## config.mk

```make
export PLATFORM = ihp-sg13g2
export DESIGN_NAME = pipelined_addsub
export DESIGN_NICKNAME = d
export VERILOG_FILES = /design/src/rtl/pipelined_addsub.sv
export SDC_FILE = /design/constraint.sdc
export NUM_CORES = 1
export LEC_CHECK = 0
export ABC_AREA = 1
export ABC_CLOCK_PERIOD_IN_PS = 1700
export BUFFER_PORTS_ARGS = -buffer_cell sg13g2_buf_2
export CORE_MARGIN = 20
export CORE_UTILIZATION = 35
export DETAILED_ROUTE_END_ITERATION = 10
export HOLD_SLACK_MARGIN = 0.03
export PLACE_DENSITY = 0.58
export RECOVER_POWER = 50
export SYNTH_ARGS = -nofsm -noshare
export SYNTH_HDL_FRONTEND = slang
export SYNTH_SLANG_ARGS = --single-unit
```

## constraint.sdc

```tcl
create_clock -name Clk_CI -period 1.7 [get_ports Clk_CI]
set_input_delay 0.085 -clock Clk_CI [delete_from_list [all_inputs] [get_ports Clk_CI]]
set_output_delay 0.085 -clock Clk_CI [all_outputs]
set_load 0.02 [all_outputs]
```

## src/rtl/pipelined_addsub.sv

```systemverilog
// ============================================================================
// Module   : pipelined_addsub
// Purpose  : Carry-pipelined add/subtract with valid/ready on both sides.
// Revision : 1.0 - initial release
// ============================================================================
`default_nettype none

module pipelined_addsub #(
  parameter int DATA_WIDTH = 12,
  parameter int NUM_SEG    = 3
) (
  input  logic                  Clk_CI,
  input  logic                  Rst_RI,
  input  logic                  In_Valid_SI,
  output logic                  In_Ready_SO,
  input  logic [DATA_WIDTH-1:0] A_DI,
  input  logic [DATA_WIDTH-1:0] B_DI,
  input  logic                  Cin_DI,
  input  logic                  Sub_SI,
  input  logic                  Clr_SI,
  output logic                  Out_Valid_SO,
  input  logic                  Out_Ready_SI,
  output logic [DATA_WIDTH-1:0] Sum_DO,
  output logic                  Cout_DO,
  output logic                  Ovf_DO
);

  localparam int SEG_W = DATA_WIDTH / NUM_SEG;
  localparam int MSB   = DATA_WIDTH - 1;

  logic                  w_adv;
  logic                  w_accept;

  logic [NUM_SEG:0]      valid_d, valid_q;
  logic [DATA_WIDTH-1:0] a_d   [NUM_SEG];
  logic [DATA_WIDTH-1:0] a_q   [NUM_SEG];
  logic [DATA_WIDTH-1:0] b_d   [NUM_SEG];
  logic [DATA_WIDTH-1:0] b_q   [NUM_SEG];
  logic [NUM_SEG-1:0]    carry_d, carry_q;
  // Rank 0 carries an all-zero partial sum so every rank merges uniformly.
  logic [DATA_WIDTH-1:0] sum_d [NUM_SEG+1];
  logic [DATA_WIDTH-1:0] sum_q [NUM_SEG+1];
  logic                  cout_d, cout_q;
  logic                  ovf_d, ovf_q;

  logic [SEG_W:0]        w_seg    [NUM_SEG];
  logic [DATA_WIDTH-1:0] w_merged [NUM_SEG];

  assign w_adv       = ~valid_q[NUM_SEG] | Out_Ready_SI;
  assign In_Ready_SO = w_adv & ~Clr_SI;
  assign w_accept    = In_Valid_SI & In_Ready_SO;

  assign Out_Valid_SO = valid_q[NUM_SEG];
  assign Sum_DO       = sum_q[NUM_SEG];
  assign Cout_DO      = cout_q;
  assign Ovf_DO       = ovf_q;

  always_comb begin
    valid_d = valid_q;
    a_d     = a_q;
    b_d     = b_q;
    carry_d = carry_q;
    sum_d   = sum_q;
    cout_d  = cout_q;
    ovf_d   = ovf_q;

    if (Clr_SI) begin
      valid_d = '0;
    end else if (w_adv) begin
      valid_d = {valid_q[NUM_SEG-1:0], w_accept};
    end

    sum_d[0] = '0;
    if (w_adv) begin
      a_d[0]     = A_DI;
      b_d[0]     = Sub_SI ? ~B_DI : B_DI;
      carry_d[0] = Sub_SI | Cin_DI;
    end

    // Rank k sums segment k-1 of the operands held by rank k-1.
    for (int k = 1; k <= NUM_SEG; k++) begin
      w_seg[k-1] = {1'b0, a_q[k-1][(k-1)*SEG_W +: SEG_W]}
                 + {1'b0, b_q[k-1][(k-1)*SEG_W +: SEG_W]}
                 + {{SEG_W{1'b0}}, carry_q[k-1]};
      w_merged[k-1] = sum_q[k-1];
      w_merged[k-1][(k-1)*SEG_W +: SEG_W] = w_seg[k-1][SEG_W-1:0];
      if (w_adv) begin
        sum_d[k] = w_merged[k-1];
      end
    end

    if (w_adv) begin
      for (int k = 1; k < NUM_SEG; k++) begin
        a_d[k]     = a_q[k-1];
        b_d[k]     = b_q[k-1];
        carry_d[k] = w_seg[k-1][SEG_W];
      end
      cout_d = w_seg[NUM_SEG-1][SEG_W];
      ovf_d  = (a_q[NUM_SEG-1][MSB] == b_q[NUM_SEG-1][MSB])
             & (w_merged[NUM_SEG-1][MSB] != a_q[NUM_SEG-1][MSB]);
    end
  end

  always_ff @(posedge Clk_CI or posedge Rst_RI) begin
    if (Rst_RI) begin
      valid_q <= '0;
      carry_q <= '0;
      cout_q  <= 1'b0;
      ovf_q   <= 1'b0;
      for (int k = 0; k < NUM_SEG; k++) begin
        a_q[k] <= '0;
        b_q[k] <= '0;
      end
      for (int k = 0; k <= NUM_SEG; k++) begin
        sum_q[k] <= '0;
      end
    end else begin
      valid_q <= valid_d;
      a_q     <= a_d;
      b_q     <= b_d;
      carry_q <= carry_d;
      sum_q   <= sum_d;
      cout_q  <= cout_d;
      ovf_q   <= ovf_d;
    end
  end

endmodule

`default_nettype wire
```

# [Word level (Yosys, flattened, before mapping)]
# Cells that the tools add are included.
[word_totals] out_inout_bits=16 ff_bits=105
[classes] n_eq_ne=2 n_mux=3 bitwise=8 addsub=6 reduce_logical=1
[op_table] op="adder 4 x 4 -> 5 bit" n=3
[op_table] op="adder 5 x 1 -> 5 bit" n=3
[op_table] op="two-way mux 12 bit" n=1
[op_table] op="NOT 12 bit" n=1
[op_table] op="two-way mux 4 bit" n=2
[op_table] op="bitwise AND 1 bit" n=3
[op_table] op="NOT 1 bit" n=2
[op_table] op="bitwise OR 1 bit" n=2
[op_table] op="nonzero test 2 bit" n=1
[op_table] op="== test 1 bit" n=1
[op_table] op="inequality test 1 bit" n=1

# [Logic depth before layout (Yosys ltp)]
# Gate-level depths: netlist (run 1).
[depth] ltp_word=6 depth_mapped=10 depth_no_buf=10

# [Worst setup path after synthesis (run 1)]
# No wires, ideal clock.
[synth_path] path_type="reg-to-reg" startpoint="reg valid_q[3]" endpoint="reg a_q[19] (netlist bit)" arrival_time_ns=0.742 path_stages_with_launch=5 t_required_ns=1.578 period_less_slack_ns=0.864 setup_ns=0.122 path_slack_ns=0.836 path_cell_list="dfrbpq_1 -> nor2b_1 -> buf_4 -> buf_4 -> mux2_1"
[synth_between] elab_chain_cells=2
[synth_rtl] element="from (decl)" line_no="34" source="logic [NUM_SEG:0] valid_d, valid_q;"
[synth_rtl] element="from (signal assigned)" line_no="118" source="valid_q <= valid_d;"
[synth_rtl] element="NOT 1 bit" line_no="49" source="assign w_adv = ~valid_q[NUM_SEG] | Out_Ready_SI;"
[synth_rtl] element="bitwise OR 1 bit" line_no="49"
[synth_rtl] element="to (signal, indexed assignment)" line_no="111" source="a_q[k] <= '0;"
[synth_rtl] element="to (signal assigned)" line_no="119" source="a_q <= a_d;"
[synth_rtl] element="to (decl)" line_no="36" source="logic [DATA_WIDTH-1:0] a_q [NUM_SEG];"
# Every way passes these cells.
# A chain may end at the register's enable or synchronous reset.

# [Worst setup path in the final report (run 1)]
[layout_path] startpoint="reg valid_q[3]" endpoint="out In_Ready_SO"
[layout_between] elab_chain_cells=3
[layout_rtl] element="NOT 1 bit" line_no="49"
[layout_rtl] element="bitwise OR 1 bit" line_no="49"
[layout_rtl] element="bitwise AND 1 bit" line_no="50" source="assign In_Ready_SO = w_adv & ~Clr_SI;"
[layout_rtl] element="to (decl)" line_no="15" source="output logic In_Ready_SO,"
# Every way passes these cells.

==> results.cfg, run 1 <==
[finish]
fin_area_um2 = 8020
instances_no_fill = 455
antenna_cells = 0
n_fill_cell = 1066
area_delta_synth_final_pct = 21.3
drive_gt1_share_pct = 17.4
finish.utilization_pct = 44.2
fin_nets = 473

[setup_path]
critPathKind = flip-flop to primary output
cp.required_ns = 1.62
crit_path_end_kind = primary output
worst-path-max-fanout = 8
crit_path_start_kind = flip-flop
critPathArrivalTime_ns = 1.19

[sta]
fmax_mhz = 786
relSlewSlack_pct = 88.3
whs_ns = 0.0541
setup_viol = 0
fin_skew_ns = 0.00349
slew_violations = 0
finalSetupTns_ns = 0
setup_slack_ns = 0.428
rsz0062_at_grt = no
final.period_utilization_pct = 74.8
drv_fanout = 1
worst_pin_slew_ns = 0.293
min_period_ns = 1.27
hold_viol = 0

[route]
metal2_length_mm = 5.08
routed_via_density = 5.26
route.vias.total = 2395
wl_metal4_um = 24
drt_iter0_drc = 68
drc = 0
ant_nets = 0
avgRoutedWirePerCell_um = 21.3
first_pass_iters = 4
wirelength_mm = 9.69
wl_metal3_mm = 4.58

[power_and_ir_drop]
p_per_area_nw_per_um2 = 603
ir_drop_v = 0.00625
finalPower_mw = 4.84
leakage_nw = 689

[synth]
synth_top_area_share_pct = 60.0
avgSynthCellArea_um2 = 19.9
syn-cell-area_um2 = 6610
synth_cell_types = 22
yosysWarningCount = 1
synth.largest_area_cell = dfrbpq_1
ys_seq_area_share_pct = 60.0
synth_cells = 333
synth_nets = 364
ys.flop_type = dfrbpq_1
ys_top_cells_by_area = dfrbpq_1, mux2_1, nand2_1
ys_seq_elements = 81

[grt]
grt_pass1_vias = 2636
grt_pass1_wl_mm = 15.9
gr-usage-all-layers_pct = 4.46
grt_max_degree = 17
antenna_found_initial = 0
grt-ovfl-total = 0

[placement]
hpwl_mm = 7.46
dp_slack_ns = 0.519
placed_cells_incl_taps = 392
place_area_um2 = 7060
gp_congestion = 0.494
io_buffers = 46

[status]
violations = max-fanout violations
outcome = finished, violations left

[clocking]
cts_resized = 0
clockBufferDepth = 2
cts_tree = done
cts_hold_buf = 31
numCtsBuffers = 17
cts_sinks = 81
postCtsSetupBuffers = 0
cts-root-buf = buf_4
clk_latency_ns = 0.33
clk_pin_slew_worst_paths_ns = 0.03
cts-htree-levels = 4

[die]
rows = 35
start_util_pct = 36.4
core_um2 = 18200
taps = 0
die_y_um = 177
die_area_um2 = 31500
dieWidth_um = 177
io_pins = 47

[hold_path]
hp-class = primary input to flip-flop

[run]
cap_violations = 0
state kept, by name (all words and copies together) (netlist names):
| register | flops |
|---|---|
| Cout_DO | 1 |
| Ovf_DO | 1 |
| Sum_DO | 12 |
| sum_q | 12 |
| a_q | 24 |
| carry_q | 3 |
| valid_q | 4 |
| b_q | 24 |
worst max-delay path, cell delays in order, from the launching register on:
cell and delay (ns):
dfrbpq_1 0.19, nor2b_1 0.26, buf_2 0.20, nor2_1 0.09, buf_2 0.12
Yosys cell counts, types with 8 or more instances:
library cell,number
nand2_1,49
o21ai_1,27
nand2_2,14
xor2_1,8
a21oi_1,18
mux2_1,34
nand3_1,9
xnor2_1,21
nor2_1,18
dfrbpq_1,81
inv_1,14
buf_1,13
logic make-up after synthesis:
group,after synthesis,synth area share [%]
flops,81,60.0
compound gates,46,6.34
xor+xnor,29,6.36
simple gates,99,12.3
buf+inv,44,5.68
mux,34,9.33
placed cells by master, fill, tap and decap left out, types with 3 or more instances in the layout:
cell,instances
o21ai_1,27
dlygate4sd3_1,31
mux2_1,34
a21oi_1,18
nand2_1,49
nor2_2,3
dfrbpq_1,81
nor2_1,18
xnor2_1,21
buf_8,16
nand2_2,14
buf_1,45
nand3_1,9
nand2b_1,4
inv_4,3
inv_1,29
buf_2,40
xor2_1,8
cell type report:
class | instances | area [um2] | area share, %
Sequential cell | 81 | 3970 | 49.5
Multi-Input combinational cell | 208 | 2270 | 28.3
Timing Repair Buffer | 116 | 1200 | 14.9
Inverter | 18 | 116 | 1.45
Clock buffer | 17 | 392 | 4.88
Clock inverter | 15 | 81.6 | 1.02
final timing paths:
kind | cells after the start | to | from | slack (ns)
setup reg to reg | 4 | sum_q[13] | valid_q[3] | 0.53
setup / recovery | 4 | In_Ready_SO | valid_q[3] | 0.43
max in group asynchronous | 4 | b_q[16] | Rst_RI | 1.09
hold reg to reg | 2 | b_q[35] | b_q[35] | 0.29
min in group asynchronous | 2 | valid_q[2] | Rst_RI | 0.10
hold / removal | 3 | b_q[31] | Sub_SI | 0.05
power breakdown:
group          internal, mW  switching, mW  total, mW
Combinational         0.289          0.273      0.563
Sequential             2.92          0.113       3.03
Clock                 0.735          0.511       1.25
Total                  3.94          0.897       4.84
routing by layer:
| layer | global-route usage [%] | vias to the layer above | share of wire, % |
|---|---|---|---|
| Metal3 | 7.69 | 6 | 47 |
| Metal2 | 10.4 | 1019 | 52 |
| Metal4 | 0 | 0 | 0.25 |
| Metal1 | - | 1370 | - |
| Metal5 | 0 | - | 0 |
No activity file was read; power rests on OpenSTA's default activity.
==> inputs of run 2 (changes only) <==
- ABC_CLOCK_PERIOD_IN_PS: 1700 -> 1030
- clock period: 1.7 -> 1.03 ns (I/O delays scaled with it)
==> run 2 against run 1 <==
  * The flow still finishes with violations (max-fanout violations)
  * Routed wire length grew 1.0%
  * Clock-buffer cell count is the same
  * Utilization grew 1.3 points
  * First-iteration DRC count rose by 31%
  * Critical path type unchanged
  * Critical endpoint unchanged
  * Highest routed layer unchanged
==> results.cfg, run 2 (synthesis results as in run 1) <==
[status]
outcome = finished, violations left
violations = max-fanout violations

[placement]
hpwl_mm = 7.37
gp_congestion = 0.494
io_buffers = 46
placed_cells_incl_taps = 393

[setup_path]
crit_top_cell = buf_8
cp_slowest_cell = dfrbpq_1
worst-path-max-fanout = 4
worst_r2r_path_depth = 7
critPathArrivalTime_ns = 0.91
r2r_setup_slack_ns = 0.09
r2r_start = valid_q[3]
crit_family = simple AND/OR/NAND/NOR gates
crit_chain = nor2b_2 > buf_8 > nor2_2 > buf_8
cpPeakStageDelay_ns = 0.19
crit_path_end_kind = primary output
timing.rr.end = b_q[26]
critPathBufInv = 2
crit_path_start_kind = flip-flop
critPathKind = flip-flop to primary output
cp.required_ns = 0.98

[grt]
antenna_found_initial = 0
gr-usage-all-layers_pct = 4.39
grt-ovfl-total = 0
grt_pass1_wl_mm = 15.6
grt_pass1_vias = 2640
grt_max_degree = 17

[sta]
fin_skew_ns = 0.00313
final.period_utilization_pct = 93.0
finalSetupTns_ns = 0
worst_pin_slew_ns = 0.229
fmax_mhz = 1040
rsz0062_at_grt = yes
relSlewSlack_pct = 90.9
drv_fanout = 1
min_period_ns = 0.958
setup_viol = 0
slew_violations = 0
hold_viol = 0

[route]
routed_via_density = 5.19
first_pass_iters = 4
metal2_length_mm = 5.25
ant_nets = 0
wl_metal4_um = 58
drt_iter0_drc = 89
wirelength_mm = 9.79
avgRoutedWirePerCell_um = 21.1
route.vias.total = 2415
drc = 0
wl_metal3_mm = 4.48

[finish]
area_delta_synth_final_pct = 24.8
antenna_cells = 0
fin_nets = 483
reg_top3 = a_q (24), b_q (24)
drive_gt1_share_pct = 19.1
final_common_cell = dfrbpq_1
layout_common_cells = dfrbpq_1, nand2_1, buf_1
instances_no_fill = 465

[die]
core_um2 = 18200
dieWidth_um = 177
rows = 35
taps = 0
die_y_um = 177
start_util_pct = 36.4
die_area_um2 = 31500
io_pins = 47

[hold_path]
holdCritStartpoint = Sub_SI
hold_path_end = b_q[28]
whs_path_depth = 4
hp-class = primary input to flip-flop

[clocking]
cts-root-buf = buf_4
clk_latency_ns = 0.33
cts_sinks = 81
cts-htree-levels = 4
numCtsBuffers = 17
cts_tree = done
clk_pin_slew_worst_paths_ns = 0.03
clockBufferDepth = 2

[power_and_ir_drop]
finalPower_mw = 7.99
p_per_area_nw_per_um2 = 969
ir_drop_v = 0.00685
leakage_nw = 680

[run]
cap_violations = 0
-- run 2: tightest hold or removal path, cell delays in order --
cell and delay, ns:
buf_2 0.10, buf_2 0.17, xnor2_1 0.10, o21ai_1 0.05
-- run 2: cell type report --
class / count / area (um2)
Fill cell: 1061 / 9910
Sequential cell: 81 / 3970
Multi-Input combinational cell: 208 / 2280
Timing Repair Buffer: 126 / 1410
Clock buffer: 17 / 392
Inverter: 18 / 116
Clock inverter: 15 / 81.6
-- run 2: timing repair --
action / 4_1_cts / 5_1_grt
endpoints found under the setup margin: 1 / 5
hold buffers: 34 / 0
pin swaps: 0 / 4
gates resized for setup: 3 / 3
hold endpoints to repair: 31 / 0
setup buffers: 0 / 6
-- run 2: power by group --
part           switching [mW]  internal (mW)
clock                   0.842           1.21
sequential              0.176           4.82
combinational           0.457          0.486
-- run 2: worst max path at each step --
stage | startpoint | to | slack [ns] | depth (start not counted)
floorplan | Rst_RI | Cout_DO | 0.07 | 1
CTS | valid_q[3] | In_Ready_SO | 0.02 | 4
global route | valid_q[3] | In_Ready_SO | 0.0004 | 4
detailed placement | valid_q[3] | a_q[21] | 0.07 | 6
finish | valid_q[3] | In_Ready_SO | 0.07 | 4
global placement | valid_q[3] | a_q[31] | 0.11 | 4
-- run 2: stage by stage --
step	hold slack [ns]	setup slack (ns)	utilization, %	cell area (um2)
after floorplan	0.104	0.0654	-	6620
after global placement	0.187	0.106	39.6	7190
after detailed placement	0.191	0.0676	39.6	7190
after CTS	0.181	0.0247	45.3	8230
after global routing	0.192	0.000377	45.4	8250
final	0.187	0.0719	45.4	8250
-- run 2: per-layer routing --
metal | vias to the layer above | global-route usage [%] | share of wire [%]
Metal1 | 1386 | - | -
Metal2 | 1022 | 10.6 | 54
Metal3 | 7 | 7.30 | 46
Metal4 | 0 | 0 | 0.59
Metal5 | - | 0 | 0
==> inputs of run 3 (changes only) <==
- RECOVER_POWER: 50 -> 100
==> run 3 against run 2 <==
  * The run still ends with max-fanout violations unresolved
  * Power hardly changed
  * Sequential power hardly changed
  * Hold slack hardly changed
  * Critical endpoint unchanged
  * Largest cell class unchanged
==> results.cfg, run 3 (synthesis results as in run 1) <==
[status]
outcome = finished, violations left
violations = max-fanout violations

[placement]
io_buffers = 46
placed_cells_incl_taps = 393
gp_congestion = 0.494
hpwl_mm = 7.37

[grt]
gr-usage-all-layers_pct = 4.39
grt_max_degree = 17
grt-ovfl-total = 0
antenna_found_initial = 0
grt_pass1_wl_mm = 15.6
grt_pass1_vias = 2640

[sta]
rsz0062_at_grt = yes
fin_skew_ns = 0.00313
min_period_ns = 0.958
hold_viol = 0
worst_pin_slew_ns = 0.229
finalSetupTns_ns = 0
final.period_utilization_pct = 93.0
slew_violations = 0
drv_fanout = 1
relSlewSlack_pct = 90.9
fmax_mhz = 1040
setup_viol = 0

[finish]
antenna_cells = 0
fin_nets = 483
multi_input_area_um2 = 2280
instances_no_fill = 465
seq_area_um2 = 3970
drive_gt1_share_pct = 18.9
final_common_cell = dfrbpq_1
area_delta_synth_final_pct = 24.7
reg_top3 = a_q (24), b_q (24)
layout_common_cells = dfrbpq_1, nand2_1, buf_1
n_fill_cell = 1061

[power_and_ir_drop]
p_per_area_nw_per_um2 = 968
ir_drop_v = 0.00685
leakage_nw = 680

[route]
first_pass_iters = 4
route.vias.total = 2417
ant_nets = 0
routed_via_density = 5.20
avgRoutedWirePerCell_um = 21.0
drt_iter0_drc = 90
wirelength_mm = 9.79
drc = 0

[die]
start_util_pct = 36.4
rows = 35
core_um2 = 18200
taps = 0
die_y_um = 177
die_area_um2 = 31500
dieWidth_um = 177
io_pins = 47

[clocking]
clk_latency_ns = 0.33
numCtsBuffers = 17
cts-htree-levels = 4
cts_tree = done
cts-root-buf = buf_4
clk_pin_slew_worst_paths_ns = 0.03
cts_sinks = 81
clockBufferDepth = 2

[hold_path]
hp-class = primary input to flip-flop

[run]
cap_violations = 0

[setup_path]
cp.required_ns = 0.98
critPathKind = flip-flop to primary output
critPathArrivalTime_ns = 0.91
crit_path_end_kind = primary output
crit_path_start_kind = flip-flop
cp_slowest_cell = dfrbpq_1
cpPeakStageDelay_ns = 0.19
worst-path-max-fanout = 4
crit_chain = nor2b_2 > buf_8 > nor2_2 > buf_8
crit_top_cell = buf_8
-- run 3: final timing paths --
check                                start           to  slack, ns  depth (start not counted)
worst max register to register  valid_q[3]      b_q[26]       0.09                          7
worst min register to register     b_q[35]      b_q[35]       0.29                          2
max in group asynchronous           Rst_RI      b_q[24]       0.09                          5
min in group asynchronous           Rst_RI       a_q[9]       0.42                          3
worst max-delay path            valid_q[3]  In_Ready_SO       0.07                          4
worst min-delay path                Sub_SI      b_q[28]       0.19                          4
-- run 3: timing repair --
action                                  in CTS  in global routing
pin swaps                                    0                  4
resized for setup                            3                  3
hold endpoints to repair                    31                  0
setup buffers                                0                  6
hold buffers                                34                  0
endpoints found under the setup margin       1                  5
-- run 3: per-stage QoR --
step                      utilization [%]  area, um2  setup slack [ns]  hold slack, ns  total power [mW]
final                                45.4       8250            0.0719           0.187              7.99
after global routing                 45.4       8250          0.000378           0.192              8.30
after CTS                            45.3       8230            0.0247           0.181              8.11
after detailed placement             39.6       7190            0.0676           0.191              5.94
after global placement               39.6       7190             0.106           0.187              5.92
after floorplan                         -       6620            0.0654           0.104              5.65
-- run 3: power by group --
part / switching (mW) / internal (mW)
Clock: 0.842 / 1.21
Sequential: 0.176 / 4.82
Combinational: 0.457 / 0.484
Total: 1.47 / 6.51
-- run 3: cell type report --
class / instances / share of cell area [%]
Clock inverter: 15 / 0.990
Multi-Input combinational cell: 208 / 27.6
Inverter: 18 / 1.41
Clock buffer: 17 / 4.75
Timing Repair Buffer: 126 / 17.1
Sequential cell: 81 / 48.1
-- run 3: layer usage --
metal   GRT usage (%)  wire [um]  part of all wire [%]  vias to the layer above
Metal1              -          -                     -                     1386
Metal2           10.6       5250                    54                     1024
Metal3           7.30       4480                    46                        7
Metal4              0         58                  0.59                        0
Metal5              0          0                     0                        -
-- run 3: worst max-delay path: cells and delay by family (launching register included) --
family | cells | cell delay [ns]
buffers and inverters | 2 | 0.18
AND/OR/NAND/NOR | 2 | 0.20
flip-flops | 1 | 0.19
